[src/rtl/if2_pkg.sv]
// if2_pkg: shared definitions for the IF2 predecode stage.
//   br_type_t   - branch class reported to / compared with the predictor
//   OP_*        - major opcode values (IR[31:26]) recognised by predecode
//   off16_ext   - {imm16,2'b0} sign-extended (conditional branches, jirl)
//   off26_ext   - {imm26,2'b0} sign-extended (b, bl)
//   is_ret_form - jirl rd=0, rj=1 (function return)
package if2_pkg;

    typedef enum logic [1:0] {
        BR_NONE = 2'b00,
        BR_COND = 2'b01,   // conditional branches and plain b
        BR_CALL = 2'b10,   // bl
        BR_JIRL = 2'b11
    } br_type_t;

    localparam logic [5:0] OP_JIRL    = 6'h13;
    localparam logic [5:0] OP_B       = 6'h14;
    localparam logic [5:0] OP_BL      = 6'h15;
    localparam logic [5:0] OP_COND_LO = 6'h16;
    localparam logic [5:0] OP_COND_HI = 6'h1B;

    function automatic logic [31:0] off16_ext(input logic [15:0] imm16);
        return {{14{imm16[15]}}, imm16, 2'b00};
    endfunction

    // imm26 = {IR[9:0], IR[25:10]}
    function automatic logic [31:0] off26_ext(input logic [25:0] imm26);
        return {{4{imm26[25]}}, imm26, 2'b00};
    endfunction

    // rj_rd = IR[9:0]
    function automatic logic is_ret_form(input logic [9:0] rj_rd);
        return (rj_rd[4:0] == 5'd0) && (rj_rd[9:5] == 5'd1);
    endfunction

endpackage

[src/rtl/if2_ras.sv]
// if2_ras: circular return-address stack.
//   clk, rst   - clock, synchronous active-high reset (clears pointer/count)
//   push       - write push_data on top; when full the oldest entry is lost
//   push_data  - return address to push
//   pop        - drop top entry; ignored when empty
//   top        - current top entry (meaningless while empty)
//   empty      - no valid entries
module if2_ras #(
    parameter int DEPTH = 8
) (
    input  logic        clk,
    input  logic        rst,
    input  logic        push,
    input  logic [31:0] push_data,
    input  logic        pop,
    output logic [31:0] top,
    output logic        empty
);
    localparam int PW = $clog2(DEPTH);

    logic [31:0] mem [DEPTH];
    logic [PW-1:0] ptr;     // next free slot; top lives at ptr-1
    logic [PW:0]   cnt;

    assign empty = (cnt == '0);
    assign top   = mem[ptr - PW'(1)];

    always_ff @(posedge clk) begin
        if (rst) begin
            ptr <= '0;
            cnt <= '0;
        end else if (push) begin
            // Wrapping the pointer overwrites the oldest entry once full.
            mem[ptr] <= push_data;
            ptr      <= ptr + PW'(1);
            if (cnt != (PW+1)'(DEPTH))
                cnt <= cnt + (PW+1)'(1);
        end else if (pop && !empty) begin
            ptr <= ptr - PW'(1);
            cnt <= cnt - (PW+1)'(1);
        end
    end

endmodule

[src/rtl/if2_predecode_stage.sv]
// if2_predecode_stage: IF2 pipeline register with branch predecode.
// Scans the fetch group for the first taken control transfer, computes the
// next-fetch PC, compares it with the predictor's guess and raises a
// one-cycle redirect on disagreement.
//   in_*            - fetch group + predictor info (valid/ready handshake)
//   out_*           - registered group, truncated mask, decided type/target
//   redirect_o/_pc  - one-cycle front-end redirect
//   flush_i         - backend flush, dominates everything but rst
// Optional macro IF2_RAS_EN: adds an if2_ras return-address stack used to
// predict return-form jirl targets.
module if2_predecode_stage #(
    parameter int FETCH_WIDTH = 2,
    parameter int RAS_DEPTH   = 8
) (
    input  logic                                  clk,
    input  logic                                  rst,
    input  logic                                  in_valid,
    output logic                                  in_ready,
    input  logic [31:0]                           in_pc,
    input  logic [32*FETCH_WIDTH-1:0]             in_ir,
    input  logic [FETCH_WIDTH-1:0]                in_mask,
    input  logic [1:0]                            in_pred_type,
    input  logic [$clog2(FETCH_WIDTH):0]          in_pred_slot,
    input  logic [31:0]                           in_pred_pc,
    input  logic                                  flush_i,
    output logic                                  out_valid,
    input  logic                                  out_ready,
    output logic [31:0]                           out_pc,
    output logic [32*FETCH_WIDTH-1:0]             out_ir,
    output logic [FETCH_WIDTH-1:0]                out_mask,
    output logic [1:0]                            out_type,
    output logic [31:0]                           out_target,
    output logic                                  redirect_o,
    output logic [31:0]                           redirect_pc
);
    import if2_pkg::*;

    localparam int SLOT_W = $clog2(FETCH_WIDTH) + 1;

    if (!(FETCH_WIDTH == 1 || FETCH_WIDTH == 2 || FETCH_WIDTH == 4) ||
        RAS_DEPTH < 4 || RAS_DEPTH > 16 || (RAS_DEPTH & (RAS_DEPTH - 1)) != 0) begin : g_bad_cfg
        $error("if2_predecode_stage: illegal FETCH_WIDTH or RAS_DEPTH");
    end

    // ---------------- per-slot decode ----------------
    logic [FETCH_WIDTH-1:0][1:0]  slot_type;
    logic [FETCH_WIDTH-1:0][31:0] slot_rel;    // slot PC + offset
    logic [FETCH_WIDTH-1:0]       slot_take;
`ifdef IF2_RAS_EN
    logic [FETCH_WIDTH-1:0]       slot_ret;
    logic [FETCH_WIDTH-1:0][31:0] slot_link;   // slot PC + 4
`endif

    for (genvar i = 0; i < FETCH_WIDTH; i++) begin : g_slot
        logic [31:0] ir, pc, off;
        logic [5:0]  op;
        logic        is_cond, is_b, is_bl, is_jirl;

        assign ir      = in_ir[32*i +: 32];
        assign op      = ir[31:26];
        assign pc      = in_pc + 32'(4*i);
        assign is_cond = (op >= OP_COND_LO) && (op <= OP_COND_HI);
        assign is_b    = (op == OP_B);
        assign is_bl   = (op == OP_BL);
        assign is_jirl = (op == OP_JIRL);
        assign off     = (is_b || is_bl) ? off26_ext({ir[9:0], ir[25:10]})
                                         : off16_ext(ir[25:10]);

        assign slot_rel[i]  = pc + off;
        assign slot_type[i] = is_jirl ? BR_JIRL :
                              is_bl   ? BR_CALL :
                              (is_b || is_cond) ? BR_COND : BR_NONE;
        // Backward conditionals are statically taken; forward ones only
        // when the predictor pointed at this slot.
        assign slot_take[i] = in_mask[i] && (is_b || is_bl || is_jirl ||
                              (is_cond && (off[31] || in_pred_slot == SLOT_W'(i))));
`ifdef IF2_RAS_EN
        assign slot_ret[i]  = is_jirl && is_ret_form(ir[9:0]);
        assign slot_link[i] = pc + 32'd4;
`endif
    end

    // ---------------- taken-slot select ----------------
    logic              hit;
    logic [SLOT_W-1:0] sel, last;
    logic [1:0]        hit_type;
    logic [31:0]       hit_rel;
`ifdef IF2_RAS_EN
    logic              hit_ret;
    logic [31:0]       hit_link;
`endif
    logic [FETCH_WIDTH-1:0] mask_d;

    always_comb begin
        hit      = 1'b0;
        sel      = '0;
        last     = '0;
        hit_type = BR_NONE;
        hit_rel  = '0;
`ifdef IF2_RAS_EN
        hit_ret  = 1'b0;
        hit_link = '0;
`endif
        // Descending scan so the lowest taken slot wins.
        for (int i = FETCH_WIDTH - 1; i >= 0; i--) begin
            if (slot_take[i]) begin
                hit      = 1'b1;
                sel      = SLOT_W'(i);
                hit_type = slot_type[i];
                hit_rel  = slot_rel[i];
`ifdef IF2_RAS_EN
                hit_ret  = slot_ret[i];
                hit_link = slot_link[i];
`endif
            end
        end
        for (int i = 0; i < FETCH_WIDTH; i++) begin
            if (in_mask[i])
                last = SLOT_W'(i);
            mask_d[i] = in_mask[i] && (!hit || SLOT_W'(i) <= sel);
        end
    end

    // ---------------- return-address stack ----------------
    logic        capture;
    logic        ras_use;
    logic [31:0] ras_top;

`ifdef IF2_RAS_EN
    logic ras_empty;

    assign ras_use = hit && (hit_type == BR_JIRL) && hit_ret && !ras_empty;

    if2_ras #(.DEPTH(RAS_DEPTH)) u_ras (
        .clk       (clk),
        .rst       (rst),
        .push      (capture && hit && (hit_type == BR_CALL)),
        .push_data (hit_link),
        .pop       (capture && ras_use),
        .top       (ras_top),
        .empty     (ras_empty)
    );
`else
    assign ras_use = 1'b0;
    assign ras_top = in_pred_pc;
`endif

    // ---------------- decision / compare ----------------
    logic [31:0] tgt_d;
    logic [1:0]  type_d;
    logic        mis_d;

    always_comb begin
        type_d = hit ? hit_type : BR_NONE;
        if (!hit)
            tgt_d = (in_mask == '0) ? in_pc : in_pc + ((32'(last) + 32'd1) << 2);
        else if (hit_type == BR_JIRL)
            tgt_d = ras_use ? ras_top : in_pred_pc;
        else
            tgt_d = hit_rel;

        // An empty group never redirects; a jirl resolved by the predictor
        // itself has nothing better to compare against.
        if (!hit)
            mis_d = (in_mask != '0) && (in_pred_type != BR_NONE);
        else if (hit_type == BR_JIRL && !ras_use)
            mis_d = 1'b0;
        else
            mis_d = (hit_type != in_pred_type) || (sel != in_pred_slot) ||
                    (tgt_d != in_pred_pc);
    end

    // ---------------- pipeline register ----------------
    assign in_ready    = rst || !out_valid || out_ready;
    // Wrong-path groups arriving during a redirect are dropped.
    assign capture     = in_valid && in_ready && !redirect_o && !flush_i && !rst;
    assign redirect_pc = out_target;

    always_ff @(posedge clk) begin
        if (rst) begin
            out_valid  <= 1'b0;
            redirect_o <= 1'b0;
            out_pc     <= '0;
            out_ir     <= '0;
            out_mask   <= '0;
            out_type   <= BR_NONE;
            out_target <= '0;
        end else if (flush_i) begin
            out_valid  <= 1'b0;
            redirect_o <= 1'b0;
        end else if (capture) begin
            out_valid  <= 1'b1;
            redirect_o <= mis_d;
            out_pc     <= in_pc;
            out_ir     <= in_ir;
            out_mask   <= mask_d;
            out_type   <= type_d;
            out_target <= tgt_d;
        end else begin
            redirect_o <= 1'b0;
            if (out_ready)
                out_valid <= 1'b0;
        end
    end

endmodule
[config.mk]
export PLATFORM = asap7
export DESIGN_NAME = if2_predecode_stage
export DESIGN_NICKNAME = d
export VERILOG_FILES = /design/src/rtl/if2_pkg.sv /design/src/rtl/if2_ras.sv /design/src/rtl/if2_predecode_stage.sv
export SDC_FILE = /design/constraint.sdc
export NUM_CORES = 1
export LEC_CHECK = 0
export BUFFER_PORTS_ARGS = -buffer_cell BUFx2_ASAP7_75t_R
export CORE_MARGIN = 3
export CORE_UTILIZATION = 40
export CORNER = BC
export DETAILED_ROUTE_END_ITERATION = 10
export HOLD_SLACK_MARGIN = 2.0
export PLACE_DENSITY_LB_ADDON = 0.3
export SLEW_MARGIN = 20
export SYNTH_ARGS = -nofsm -noshare
export SYNTH_HDL_FRONTEND = slang
export SYNTH_SLANG_ARGS = --single-unit
[constraint.sdc]
# times in ps, capacitances in fF
create_clock -name clk -period 615 [get_ports clk]
set_input_delay 30.75 -clock clk [delete_from_list [all_inputs] [get_ports clk]]
set_output_delay 30.75 -clock clk [all_outputs]
set_load 2 [all_outputs]
Word-level counts from Yosys, hierarchy flattened
Cells that the tools add are included.
{ "word_totals": {"register_bits": 134, "inputBits": 139, "out_inout_bits": 167, "elab_cells": 95} }
{ "classes": {"n_addsub": 5, "magnitude_cmp": 5, "eq_ne": 11, "mux": 25, "n_bitwise": 2, "n_reduce_logical": 40} }
{ "ops": {"columns": ["op", "n"], "rows": [
  ["$mux 32", 7],
  ["$add 32x32->32", 2],
  ["$eq 6x5->1 const B", 6],
  ["$add 32x3->32 const B", 1],
  ["$add 32x5->32", 1],
  ["$ne 32x32->1", 1],
  ["$mux 2", 8],
  ["$logic_or 1x1->1", 15],
  ["$ge 6x5->1 const B", 2],
  ["$le 6x5->1 const B", 2],
  ["$logic_and 1x1->1", 12],
  ["$mux 1", 10],
  ["$reduce_bool 2->1", 3],
  ["$logic_not 1->1", 5],
  ["$logic_not 2->1", 2],
  ["$ne 2x2->1", 2],
  ["$add 2x1->3 const B", 1],
  ["$reduce_or 3->1", 1],
  ["$eq 2x1->1 const B", 1],
  ["$eq 2x2->1 const B", 1],
  ["$le 1x2->1 const A", 1],
  ["$not 1->1", 2],
  ["$reduce_and 2->1", 1],
  ["$reduce_or 2->1", 1]
]} }

Longest topological paths before layout
Gate-level depths: netlist of the first run.
{ "depth": {"ltp_word": 16, "mapped_depth": 18, "mapped_depth_nobuf": 17} }

Worst setup path after synthesis of the first run
Ideal clock, no wire load.
{ "synth_path": {"kind": "in2reg", "start": "in in_ir[60]", "end": "reg redirect_o", "setup_time_ps": 7.0, "arrival_time_ps": 462.7, "required_time_ps": 608.0, "slack_ps": 145.3, "cell_stages": 17, "n_path_buf": 1, "path_cell_list": "INVx2 -> OR5x1 -> AND2x2 -> BUFx3 -> AO21x1 -> FAx1 -> OR4x1 -> NAND2x1 -> AND5x1 -> AO221x1 -> NOR3x1 -> OA31x2 -> AND3x1 -> OA21x2 -> OR5x1 -> OR5x1 -> AO21x2"} }
{ "synth_via": {"elab_chain_cells": 16, "word_cells_on_any_way": 36, "cone_classes": "1 x add/sub; 2 x order compare; 7 x eq/ne; 16 x mux; 10 x reduce/logical"} }
{ "synth_lines": {"columns": ["item", "line_no", "text"], "rows": [
  ["start: declaration", "if2_predecode_stage.sv:20", "input logic [32*FETCH_WIDTH-1:0] in_ir,"],
  ["parallel branches: the longest is 15 deep, another holds $add 32x32->32", null, null],
  ["$mux 1 (*)", "if2_predecode_stage.sv:164", "if (!hit)"],
  ["end signal: assignment", "if2_predecode_stage.sv:193", "redirect_o <= mis_d;"],
  ["end: declaration", "if2_predecode_stage.sv:33", "output logic redirect_o,"]
]} }
Every way passes the cells marked *.
A chain may end at the register's enable or synchronous reset.

Worst setup path in the final report of the first run
{ "layout_path": {"start": "in in_ir[59]", "end": "reg redirect_o"} }
Same word-level chain as after synthesis.

==> parameters.txt, run 1 <==
Parameter                              Value

Cells and area
  N_diodes    0
  Fraction of layout instances using a drive strength above 1    0.5454
  Relative area change from synthesis to final layout    15.14%
  Count of nets after finishing    2345

Setup path
  Critical path capture point    redirect_o
  Sort of element at the end of the critical path    register
  Reg2reg end    out_ir[38]
  Arrival time worst endpoint    547 ps
  CP required    675 ps
  Maximum fanout along the worst path    28
  First element of the critical path    in_ir[59]
  Cells on worst reg2reg path    5
  Worst reg2reg setup slack    around 320 ps
  Critical Path Start Type    primary input
  Worst r2r src    out_valid
  Crit Path Class    primary input to register

Synthesis
  Flip-flop and latch count after synthesis    134
  Yosys Warn Count    1
  Number of instances in the synthesized netlist    1909
  Top-count cell post-synth    INVx1_ASAP7_75t_R
  Register area share after synthesis    0.1793
  Asr flop ratio synth    0
  Syn_nets    2052
  Per-instance average area after synthesis    around 0.11 um^2
  Top cells by area, synth    DFFHQNx1_ASAP7_75t_R, OA211x2_ASAP7_75t_R, XNOR2x2_ASAP7_75t_R
  Cell area after synthesis    217.9 um^2
  Count of cell types in the netlist    47
  Main flop type after synthesis    DFFHQNx1_ASAP7_75t_R
  Top-area cell type share of the netlist area    0.1793
  Most used standard cells in the synthesized netlist    INVx1_ASAP7_75t_R, OA211x2_ASAP7_75t_R, BUFx2_ASAP7_75t_R
  Biggest area consumer among synthesized cells    DFFHQNx1_ASAP7_75t_R

Pwr
  Cell area power density    5561 mW/mm^2
  Highest ir drop seen on vdd    2.323 mV
  Post-layout power    1.395 mW
  Leakage dissipation    between 150 and 200 nW

Placement
  DP HPWL    5.965 mm
  Setup WS pre-CTS    81.82 ps
  IO Port Bufs    around 310
  Weighted congestion at the end of routability-driven global placement    roughly 0.66

CTS
  CTS tree    done
  Root buffer cell    BUFx8_ASAP7_75t_R
  Maximum clock path buffer count    2
  Number of gates resized after CTS    0
  Clock latency on the worst-skew pair    73 ps
  CTS buffer count    17
  Clock edge transition at the registers on the reported setup and hold paths    11 ps
  H-Tree Depth    4
  Total number of clock tree sinks    between 100 and 150

GRT
  Tot GR Track Use    0.09855
  Global-route wire length before repair    10.41 mm
  Vias in the first global route    16630
  Largest net degree at the start of global routing    81
  Total grt overflow    0

Detailed routing
  Per-cell via count in the routed design    8.247
  Via Count    19670
  Routed Antenna Nets    0
  DRC violation count after routing    0
  Wirelength, routed    7.430 mm
  Iteration count of the initial detailed-routing pass    4
  Wire length per cell after detailed routing    3.115 um
  1st-iter DRT viols    580

Timing
  Setup TNS    0 ps
  Number of setup violations in the final report    0
  Rel. slew slack    0.2700
  Unrepaired setup endpoints after global routing    no
  Fin crit share    0.7922
  Max frequency    2.053 GHz
  Clock Skew    20.30 ps
  Number of failing hold endpoints at the final stage    0
  Minimum setup slack in the final design    around 130 ps
  Max-slew violation total from the final report    0
  Worst hold-check slack    between 6 and 7 ps
  Slew at the pin closest to its max-slew limit    233.6 ps
  Time the worst path needs with I/O delays and setup    487.2 ps

Floorplan
  Area of the core    roughly 530 um^2
  Y dimension of the die    29.34 um
  Initial Util    0.4080
  Total I/O pin count    ~310
  Overall die width    29.34 um
  Core Rows    85
  Overall die area    860.9 um^2

Hold path
  Number of instances on the worst hold path    4
  Worst hold path class    primary input to register

Flow run
  Max Cap Violations    0

Run status
  Run status    complete, no violations
[report_power, final]
| part | internal, mW | switching [mW] | total, mW |
|---|---|---|---|
| registers | 0.354 | 0.00642 | 0.360 |
| clock network | 0.345 | 0.169 | 0.514 |
| logic | 0.260 | 0.262 | 0.521 |
[sequential cells by signal, summed over array words and instances (netlist names)]
signal and cells:
out_ir 64, out_type 2, out_pc 32, redirect_o 1, out_mask 2, out_valid 1
out_target 32
[what timing repair did]
action                    in CTS  in global routing
hold endpoints to repair      25                 66
hold buffers                  24                101
setup buffers                  0                  0
[how the worst min path moves through the flow]
stage / slack [ps] / from / to
finish: 7 / in_ir[20] / out_ir[20]
global placement: 40 / out_target[16] / out_target[16]
CTS: 3 / in_pred_pc[16] / out_target[16]
detailed placement: 41 / out_target[16] / out_target[16]
floorplan: 26 / flush_i / out_valid
global route: 2 / in_ir[20] / out_ir[20]
[cell type report]
type                       instances  area (um^2)
tap                              170        4.957
clock buffer                      25        7.071
timing repair buffer             444        32.69
inverter                         210        9.244
sequential                       134        39.07
fill                            2814        283.2
clock inverter                     7       0.8019
multi-input combinational       1395        157.1
[metrics by stage]
stage,std cells,util,area (um^2)
2_1_floorplan,1909,-,217.9
3_3_place_gp,2228,0.4380,233.9
3_5_place_dp,2228,0.4380,233.9
4_1_cts,2284,0.4560,243.6
5_1_grt,2385,0.4698,250.9
6_report,2385,0.4698,250.9
[logic make-up (layout without fill, tap and decap cells)]
family | after synthesis | after routing | share of synthesized area
and+or+nand+nor | 651 | 651 | 0.2741
AOI/OAI and AO/OA | 556 | 556 | 0.3082
buffers and inverters | 380 | 686 | 0.1008
xor gates and xnor gates | 172 | 172 | 0.1266
DFF | 134 | 134 | 0.1793
adders and majority gates | 16 | 16 | 0.01097
[cells in the final DEF (no fill, tap or decap), types with 11 or more instances in the layout]
cell type             count
AND5x1_ASAP7_75t_R       11
INVx1_ASAP7_75t_R       206
OR2x2_ASAP7_75t_R       133
OR3x1_ASAP7_75t_R        59
OAI21x1_ASAP7_75t_R      25
XOR2x2_ASAP7_75t_R       70
NAND2x1_ASAP7_75t_R      84
NOR3x1_ASAP7_75t_R       12
XNOR2x2_ASAP7_75t_R     101
AOI21x1_ASAP7_75t_R      42
BUFx2_ASAP7_75t_R       431
AND2x2_ASAP7_75t_R      125
AND4x1_ASAP7_75t_R       39
BUFx3_ASAP7_75t_R        12
OA21x2_ASAP7_75t_R       77
AO21x1_ASAP7_75t_R       93
OR4x1_ASAP7_75t_R        17
BUFx16f_ASAP7_75t_R      16
MAJx2_ASAP7_75t_R        12
AO32x1_ASAP7_75t_R       29
AOI22x1_ASAP7_75t_R      14
DFFHQNx1_ASAP7_75t_R    134
NOR2x1_ASAP7_75t_R       41
AOI211x1_ASAP7_75t_R     24
AND3x1_ASAP7_75t_R      116
AO221x1_ASAP7_75t_R      26
OA211x2_ASAP7_75t_R     163
[worst max-delay path, stage by stage]
cell                 delay, ps
BUFx2_ASAP7_75t_R           11
BUFx2_ASAP7_75t_R           17
INVx1_ASAP7_75t_R           28
AND5x2_ASAP7_75t_R          63
AND3x1_ASAP7_75t_R          29
AO21x1_ASAP7_75t_R          17
FAx1_ASAP7_75t_R            78
OR4x1_ASAP7_75t_R           45
NAND2x1_ASAP7_75t_R         13
AND5x1_ASAP7_75t_R          32
AO221x1_ASAP7_75t_R         25
OA21x2_ASAP7_75t_R          18
OA31x2_ASAP7_75t_R          23
NOR2x1_ASAP7_75t_R           8
OA21x2_ASAP7_75t_R          17
OR5x1_ASAP7_75t_R           32
OR5x1_ASAP7_75t_R           32
AO21x2_ASAP7_75t_R          18
[metal layers]
layer | GRT usage | vias to the layer above | routed length, um
M3 | 0.1655 | 1565 | 3135
M1 | - | 7278 | -
M6 | 0 | 0 | 2
M4 | 0.04567 | 270 | 1041
M7 | 0 | - | 0
M5 | 0.05342 | 4 | 516
M2 | 0.2223 | 10550 | 2733
Power figures use the tool's default switching activity.
==> run 2: changes to the inputs <==
==> constraint.sdc (replaced) <==
# times in ps, capacitances in fF
create_clock -name clk -period 395 [get_ports clk]
set_input_delay 19.75 -clock clk [delete_from_list [all_inputs] [get_ports clk]]
set_output_delay 19.75 -clock clk [all_outputs]
set_load 2 [all_outputs]
==> parameters.txt, run 2 (synthesis gave the netlist of run 1 again) <==
Parameter                              Value

Floorplan
  Y dimension of the die    29.34 um (unchanged)
  Core Rows    85 (unchanged)
  Area of the core    534.1 um^2 (unchanged)
  Overall die area    860.9 um^2 (unchanged)
  Overall die width    29.34 um (unchanged)
  Initial Util    0.4080 (unchanged)
  Total I/O pin count    306 (unchanged)

Placement
  Weighted congestion at the end of routability-driven global placement    0.6400 (-3.2%)
  IO Port Bufs    305 (unchanged)
  DP HPWL    6.249 mm (+4.8%)
  Post-placement cell area    260.0 um^2 (+11%)
  Cell Count Post-Placement    2508 (+13%)
  Setup WS pre-CTS    -48.82 ps (-130.6 ps)

Pwr
  Portion of total power attributed to the clock network    0.362 (-0.006)
  Cell area power density    8312 mW/mm^2 (+49%)
  Leakage dissipation    205.9 nW (+15%)
  Relative contribution of combinational cells to total power    0.398 (+0.024)
  Sw power    0.7015 mW (+60%)
  Net switching fraction of the power    0.3011 (-0.01221)
  Cell Int Power    1.628 mW (+70%)
  Reg power frac    0.241 (-0.017)
  Highest ir drop seen on vdd    3.148 mV (+36%)

Hold path
  Worst hold endpoint    out_target[10]
  Worst hold path class    primary input to register
  Number of instances on the worst hold path    5 (+1)
  Source of the worst hold timing path    in_pred_pc[10]

Detailed routing
  Via Count    21230 (+7.9%)
  Wirelength, routed    7.661 mm (+3.1%)
  1st-iter DRT viols    544 (-6.2%)
  DRC violation count after routing    0 (unchanged)
  Iteration count of the initial detailed-routing pass    4 (unchanged)
  Routed Antenna Nets    0 (unchanged)
  Wire length per cell after detailed routing    2.836 um (-9.0%)
  Per-cell via count in the routed design    7.861 (-4.7%)

Setup path
  CP required    468 ps (-206 ps)
  Crit Path Class    primary input to register
  Worst r2r src    redirect_o
  Arrival time worst endpoint    455 ps (-91 ps)
  Worst reg2reg setup slack    97 ps (-221 ps)
  Cells on worst reg2reg path    5 (unchanged)
  Maximum fanout along the worst path    2 (-93%)
  Reg2reg end    out_pc[20]
  Sort of element at the end of the critical path    register
  Critical Path Start Type    primary input

GRT
  Global-route wire length before repair    10.90 mm (+4.7%)
  Total grt overflow    0 (unchanged)
  Tot GR Track Use    0.1021 (+0.003594)
  Largest net degree at the start of global routing    117 (+44%)
  Vias in the first global route    18500 (+11%)

Timing
  Worst hold-check slack    0.02876 ps (-6.660 ps)
  Time the worst path needs with I/O delays and setup    382.2 ps
  Unrepaired setup endpoints after global routing    no
  Minimum setup slack in the final design    12.80 ps (-115.0 ps)
  Clock Skew    30.46 ps (+10.15 ps)
  Number of setup violations in the final report    0 (unchanged)
  Slew at the pin closest to its max-slew limit    211.5 ps (-22.13 ps)
  Number of failing hold endpoints at the final stage    0 (unchanged)
  Max frequency    2.616 GHz
  Fin crit share    0.9676
  Rel. slew slack    0.3392 (+0.06915)
  Max-slew violation total from the final report    0 (unchanged)

CTS
  H-Tree Depth    4 (unchanged)
  Maximum clock path buffer count    2 (unchanged)
  Total number of clock tree sinks    134 (unchanged)
  Clock latency on the worst-skew pair    86 ps (+13 ps)
  Number of gates resized after CTS    0 (unchanged)
  Root buffer cell    BUFx8_ASAP7_75t_R
  CTS tree    done
  Clock edge transition at the registers on the reported setup and hold paths    11 ps (about the same)
  CTS buffer count    17 (unchanged)

Cells and area
  Number of fillers in the final layout    2753 (-2.2%)
  Layout Cell Area excl Fill    280.3 um^2 (+12%)
  Largest registers ranked by flip-flop count    out_ir: 64 flops, out_pc: 32 flops, out_target: 32 flops
  Fraction of layout instances using a drive strength above 1    0.6025 (+0.05716)
  Most flops, register    out_ir
  Most frequent cells in the layout    BUFx2_ASAP7_75t_R, BUFx3_ASAP7_75t_R, INVx1_ASAP7_75t_R
  Number of flip-flops under the largest register name    64 (unchanged)
  Count of nets after finishing    2662 (+14%)
  N_diodes    0 (unchanged)
  Fin cells    2701 (+13%)
  Most common cell after layout, fill and taps aside    BUFx2_ASAP7_75t_R
  Relative area change from synthesis to final layout    28.63%

Run status
  Run status    complete, no violations

Flow run
  Max Cap Violations    0 (unchanged)
## run 2: cell count changes in the layout (fill, tap and decap cells not counted), sizes merged
cell  change
INV       -2
BUF     +318
## run 2: worst max-delay path, stage by stage
cell	delay (ps)
BUFx2_ASAP7_75t_R	12
BUFx2_ASAP7_75t_R	15
NAND2x1_ASAP7_75t_R	11
FAx1_ASAP7_75t_R	23
FAx1_ASAP7_75t_R	28
INVx1_ASAP7_75t_R	12
MAJx2_ASAP7_75t_R	22
OA21x2_ASAP7_75t_R	18
AO221x1_ASAP7_75t_R	24
XOR2x2_ASAP7_75t_R	20
AO32x1_ASAP7_75t_R	25
AND3x1_ASAP7_75t_R	15
OR5x1_ASAP7_75t_R	32
OR4x1_ASAP7_75t_R	28
OR4x1_ASAP7_75t_R	27
OR5x1_ASAP7_75t_R	36
OR5x1_ASAP7_75t_R	30
OR5x1_ASAP7_75t_R	26
BUFx2_ASAP7_75t_R	14
AO21x2_ASAP7_75t_R	16
## run 2: cell type report
cell class | count | area (um^2) | share of cell area
timing repair buffer | 761 | 61.64 | 0.2199
clock inverter | 5 | 0.6853 | 0.002444
multi-input combinational | 1395 | 157.1 | 0.5604
inverter | 210 | 9.287 | 0.03313
tap | 170 | 4.957 | 0.01768
clock buffer | 26 | 7.582 | 0.02705
sequential | 134 | 39.07 | 0.1394
## run 2: power by group through the flow
stage	clock network [mW]	logic (mW)	registers (mW)
floorplan	0	0.626	0.575
global placement	0	0.877	0.576
detailed placement	0	0.882	0.576
CTS	0.834	0.910	0.562
global route	0.870	0.959	0.562
finish	0.842	0.927	0.561
## run 2: layer usage
metal  share of wire  vias up  global-route usage  wire [um]
M7                 0        -                   0          0
M6           0.00039        0                   0          3
M5             0.069        6             0.04829        527
M4              0.14      305             0.04674       1096
M3              0.43     1656              0.1818       3261
M2              0.36    11350              0.2251       2772
M1                 -     7911                   -          -
## run 2: worst max path at each step
stage / startpoint / end / slack [ps] / depth (start not counted)
final: in_ir[10] / redirect_o / 13 / 20
after global routing: in_ir[10] / redirect_o / 6 / 20
after CTS: in_ir[11] / redirect_o / 13 / 19
after detailed placement: in_pc[3] / redirect_o / -49 / 18
after global placement: in_pc[3] / redirect_o / -47 / 18
after floorplan: in_ir[62] / redirect_o / -42 / 17
## run 2: timing repair
| action | 4_1_cts | 5_1_grt |
|---|---|---|
| setup buffers | 0 | 0 |
| hold endpoints to repair | 80 | 43 |
| hold buffers | 113 | 48 |
## run 2: stage by stage
stage,power [mW],util,setup TNS [ps]
after detailed placement,1.458,0.4868,-48.82
after global placement,1.453,0.4868,-47.47
after global routing,2.390,0.5248,0
after CTS,2.306,0.5177,0
final,2.330,0.5248,0
after floorplan,1.200,-,-41.59
==> run 3: changes to the inputs <==
--- a/config.mk
+++ b/config.mk
@@ -5,11 +5,12 @@
 export SDC_FILE = /design/constraint.sdc
 export NUM_CORES = 1
 export LEC_CHECK = 0
-export BUFFER_PORTS_ARGS = -buffer_cell BUFx2_ASAP7_75t_R
 export CORE_MARGIN = 3
 export CORE_UTILIZATION = 40
 export CORNER = BC
+export CTS_BUF_LIST = BUFx8_ASAP7_75t_R
 export DETAILED_ROUTE_END_ITERATION = 10
+export DONT_BUFFER_PORTS = 1
 export HOLD_SLACK_MARGIN = 2.0
 export PLACE_DENSITY_LB_ADDON = 0.3
 export SLEW_MARGIN = 20
==> parameters.txt, run 3 (synthesis gave the netlist of run 1 again) <==
Parameter                              Value

Run status
  Run status    complete, no violations

CTS
  Clock latency on the worst-skew pair    52 ps (-34 ps)
  Number of gates resized after CTS    0 (unchanged)
  H-Tree Depth    4 (unchanged)
  Maximum clock path buffer count    2 (unchanged)
  Total number of clock tree sinks    134 (unchanged)
  CTS buffer count    17 (unchanged)
  CTS tree    done
  CTS hold repair buffers    211 (+87%)
  Clock edge transition at the registers on the reported setup and hold paths    13 ps (+2 ps)
  Root buffer cell    BUFx8_ASAP7_75t_R
  Post-CTS Setup Inserts    0 (unchanged)

Timing
  Clock Skew    3.170 ps (-27.29 ps)
  Unrepaired setup endpoints after global routing    no
  Max frequency    2.713 GHz (+3.7%)
  Time the worst path needs with I/O delays and setup    368.6 ps (-13.57 ps)
  Max-slew violation total from the final report    0 (unchanged)
  Number of failing hold endpoints at the final stage    0 (unchanged)
  Rel. slew slack    0.1790 (-0.1602)
  Minimum setup slack in the final design    26.37 ps (+13.57 ps)
  Slew at the pin closest to its max-slew limit    262.7 ps (+51.27 ps)
  Worst hold-check slack    5.644 ps (+5.615 ps)
  Fin crit share    0.9332 (-0.03434)
  Number of setup violations in the final report    0 (unchanged)

GRT
  Largest net degree at the start of global routing    117 (unchanged)
  Vias in the first global route    16560 (-10%)
  Global-route wire length before repair    10.72 mm (-1.7%)
  Tot GR Track Use    0.1027 (+0.0005909)
  Total grt overflow    0 (unchanged)

Floorplan
  Overall die width    29.34 um (unchanged)
  Core Rows    85 (unchanged)
  Initial Util    0.4080 (unchanged)
  Total I/O pin count    306 (unchanged)
  Y dimension of the die    29.34 um (unchanged)
  Area of the core    534.1 um^2 (unchanged)
  Overall die area    860.9 um^2 (unchanged)

Setup path
  Worst reg2reg setup slack    119 ps (+22 ps)
  Crit-path most repeated cell    OR5x1_ASAP7_75t_R
  Arrival time worst endpoint    416 ps (-39 ps)
  Standard cell with the maximum stage delay on the critical path    OR5x1_ASAP7_75t_R
  Critical-path cell list    NAND2x1 -> FAx1 -> FAx1 -> INVx1 -> MAJx2 -> OA21x2 -> AO221x1 -> XOR2x2 -> AO32x1 -> AND3x1 -> OR5x1 -> OR4x1 -> OR4x1 -> OR5x1 -> OR5x1 -> OR5x1 -> AO21x2
  Crit Path Class    primary input to register
  CP required    443 ps (-26 ps)
  Stage delay of the slowest cell on the critical path    35 ps (about the same)
  Maximum fanout along the worst path    8 (+6)
  Sort of element at the end of the critical path    register
  Critical Path Start Type    primary input

Cells and area
  Most flops, register    out_ir
  Fraction of layout instances using a drive strength above 1    0.5202 (-0.08230)
  N_diodes    0 (unchanged)
  Most frequent cells in the layout    BUFx2_ASAP7_75t_R, INVx1_ASAP7_75t_R, OA211x2_ASAP7_75t_R
  Fin cells    2271 (-16%)
  Number of flip-flops under the largest register name    64 (unchanged)
  Most common cell after layout, fill and taps aside    BUFx2_ASAP7_75t_R
  Count of nets after finishing    2232 (-16%)
  Relative area change from synthesis to final layout    10.88%
  Layout Cell Area excl Fill    241.6 um^2 (-14%)
  Largest registers ranked by flip-flop count    out_ir: 64 flops, out_pc: 32 flops, out_target: 32 flops

Detailed routing
  Routed Antenna Nets    0 (unchanged)
  Per-cell via count in the routed design    8.592 (+9.3%)
  Wirelength, routed    7.672 mm (+0.14%)
  Via Count    19510 (-8.1%)
  Wire length per cell after detailed routing    3.378 um (+19%)
  Iteration count of the initial detailed-routing pass    4 (unchanged)
  1st-iter DRT viols    562 (+3.3%)
  DRC violation count after routing    0 (unchanged)

Pwr
  Post-layout power    1.741 mW (-25%)
  Highest ir drop seen on vdd    2.311 mV (-27%)
  Leakage dissipation    176.5 nW (-14%)
  Cell area power density    7207 mW/mm^2 (-13%)

Placement
  DP HPWL    5.886 mm (-5.8%)
  IO Port Bufs    0 (-100%)
  Post-placement cell area    221.7 um^2 (-15%)
  Cell Count Post-Placement    2027 (-19%)
  Setup WS pre-CTS    -21.20 ps (+27.62 ps)
  Weighted congestion at the end of routability-driven global placement    0.6175 (-3.5%)

Hold path
  Worst hold path class    primary input to register

Flow run
  Max Cap Violations    0 (unchanged)
-- run 3: changes by cell type in the layout (fill, tap and decap cells not counted), moves of 3 or more --
cell | before | now
INVx2_ASAP7_75t_R | 3 | 6
BUFx3_ASAP7_75t_R | 266 | 101
BUFx6f_ASAP7_75t_R | 28 | 17
BUFx12_ASAP7_75t_R | 5 | 0
BUFx2_ASAP7_75t_R | 466 | 213
BUFx16f_ASAP7_75t_R | 17 | 0
BUFx8_ASAP7_75t_R | 1 | 18
-- run 3: per-stage QoR --
stage / utilization / setup TNS (ps)
5_1_grt: 0.4524 / 0
6_report: 0.4524 / 0
2_1_floorplan: - / -41.59
3_3_place_gp: 0.4151 / -21.11
3_5_place_dp: 0.4151 / -21.20
4_1_cts: 0.4521 / 0
-- run 3: layer usage --
metal / GRT usage / up-vias / wire, um
M7: 0 / - / 0
M6: 0 / 0 / 0
M5: 0.04316 / 4 / 480
M4: 0.05132 / 290 / 1140
M3: 0.1857 / 1595 / 3298
M2: 0.2238 / 10570 / 2752
M1: - / 7051 / -
-- run 3: worst paths after layout --
check | to | start | depth (start not counted)
hold reg to reg | out_target[22] | out_target[22] | 1
setup / recovery | redirect_o | in_pc[2] | 17
setup reg to reg | out_ir[35] | redirect_o | 6
hold / removal | out_ir[34] | in_ir[34] | 3
-- run 3: cell type report --
cell class / instances / area [um^2]
clock buffers: 18 / 3.149
clock inverters: 13 / 1.225
fillers: 2762 / 292.5
inverters: 210 / 9.287
multi-input cells: 1395 / 157.1
flip-flops and latches: 134 / 39.07
well taps: 170 / 4.957
repair buffers: 331 / 26.84
-- run 3: critical path, delay by kind of cell --
family / cells / cell delay (ps)
adders and majority gates: 3 / 70
xor gates and xnor gates: 1 / 20
and+or+nand+nor: 8 / 205
buffers and inverters: 1 / 11
AOI/OAI and AO/OA: 4 / 85
-- run 3: power breakdown --
group / leakage, nW / internal [mW] / switching (mW) / total (mW)
Sequential: 21.9 / 0.550 / 0.00997 / 0.560
Clock: 3.45 / 0.223 / 0.230 / 0.453
Combinational: 151 / 0.391 / 0.337 / 0.728
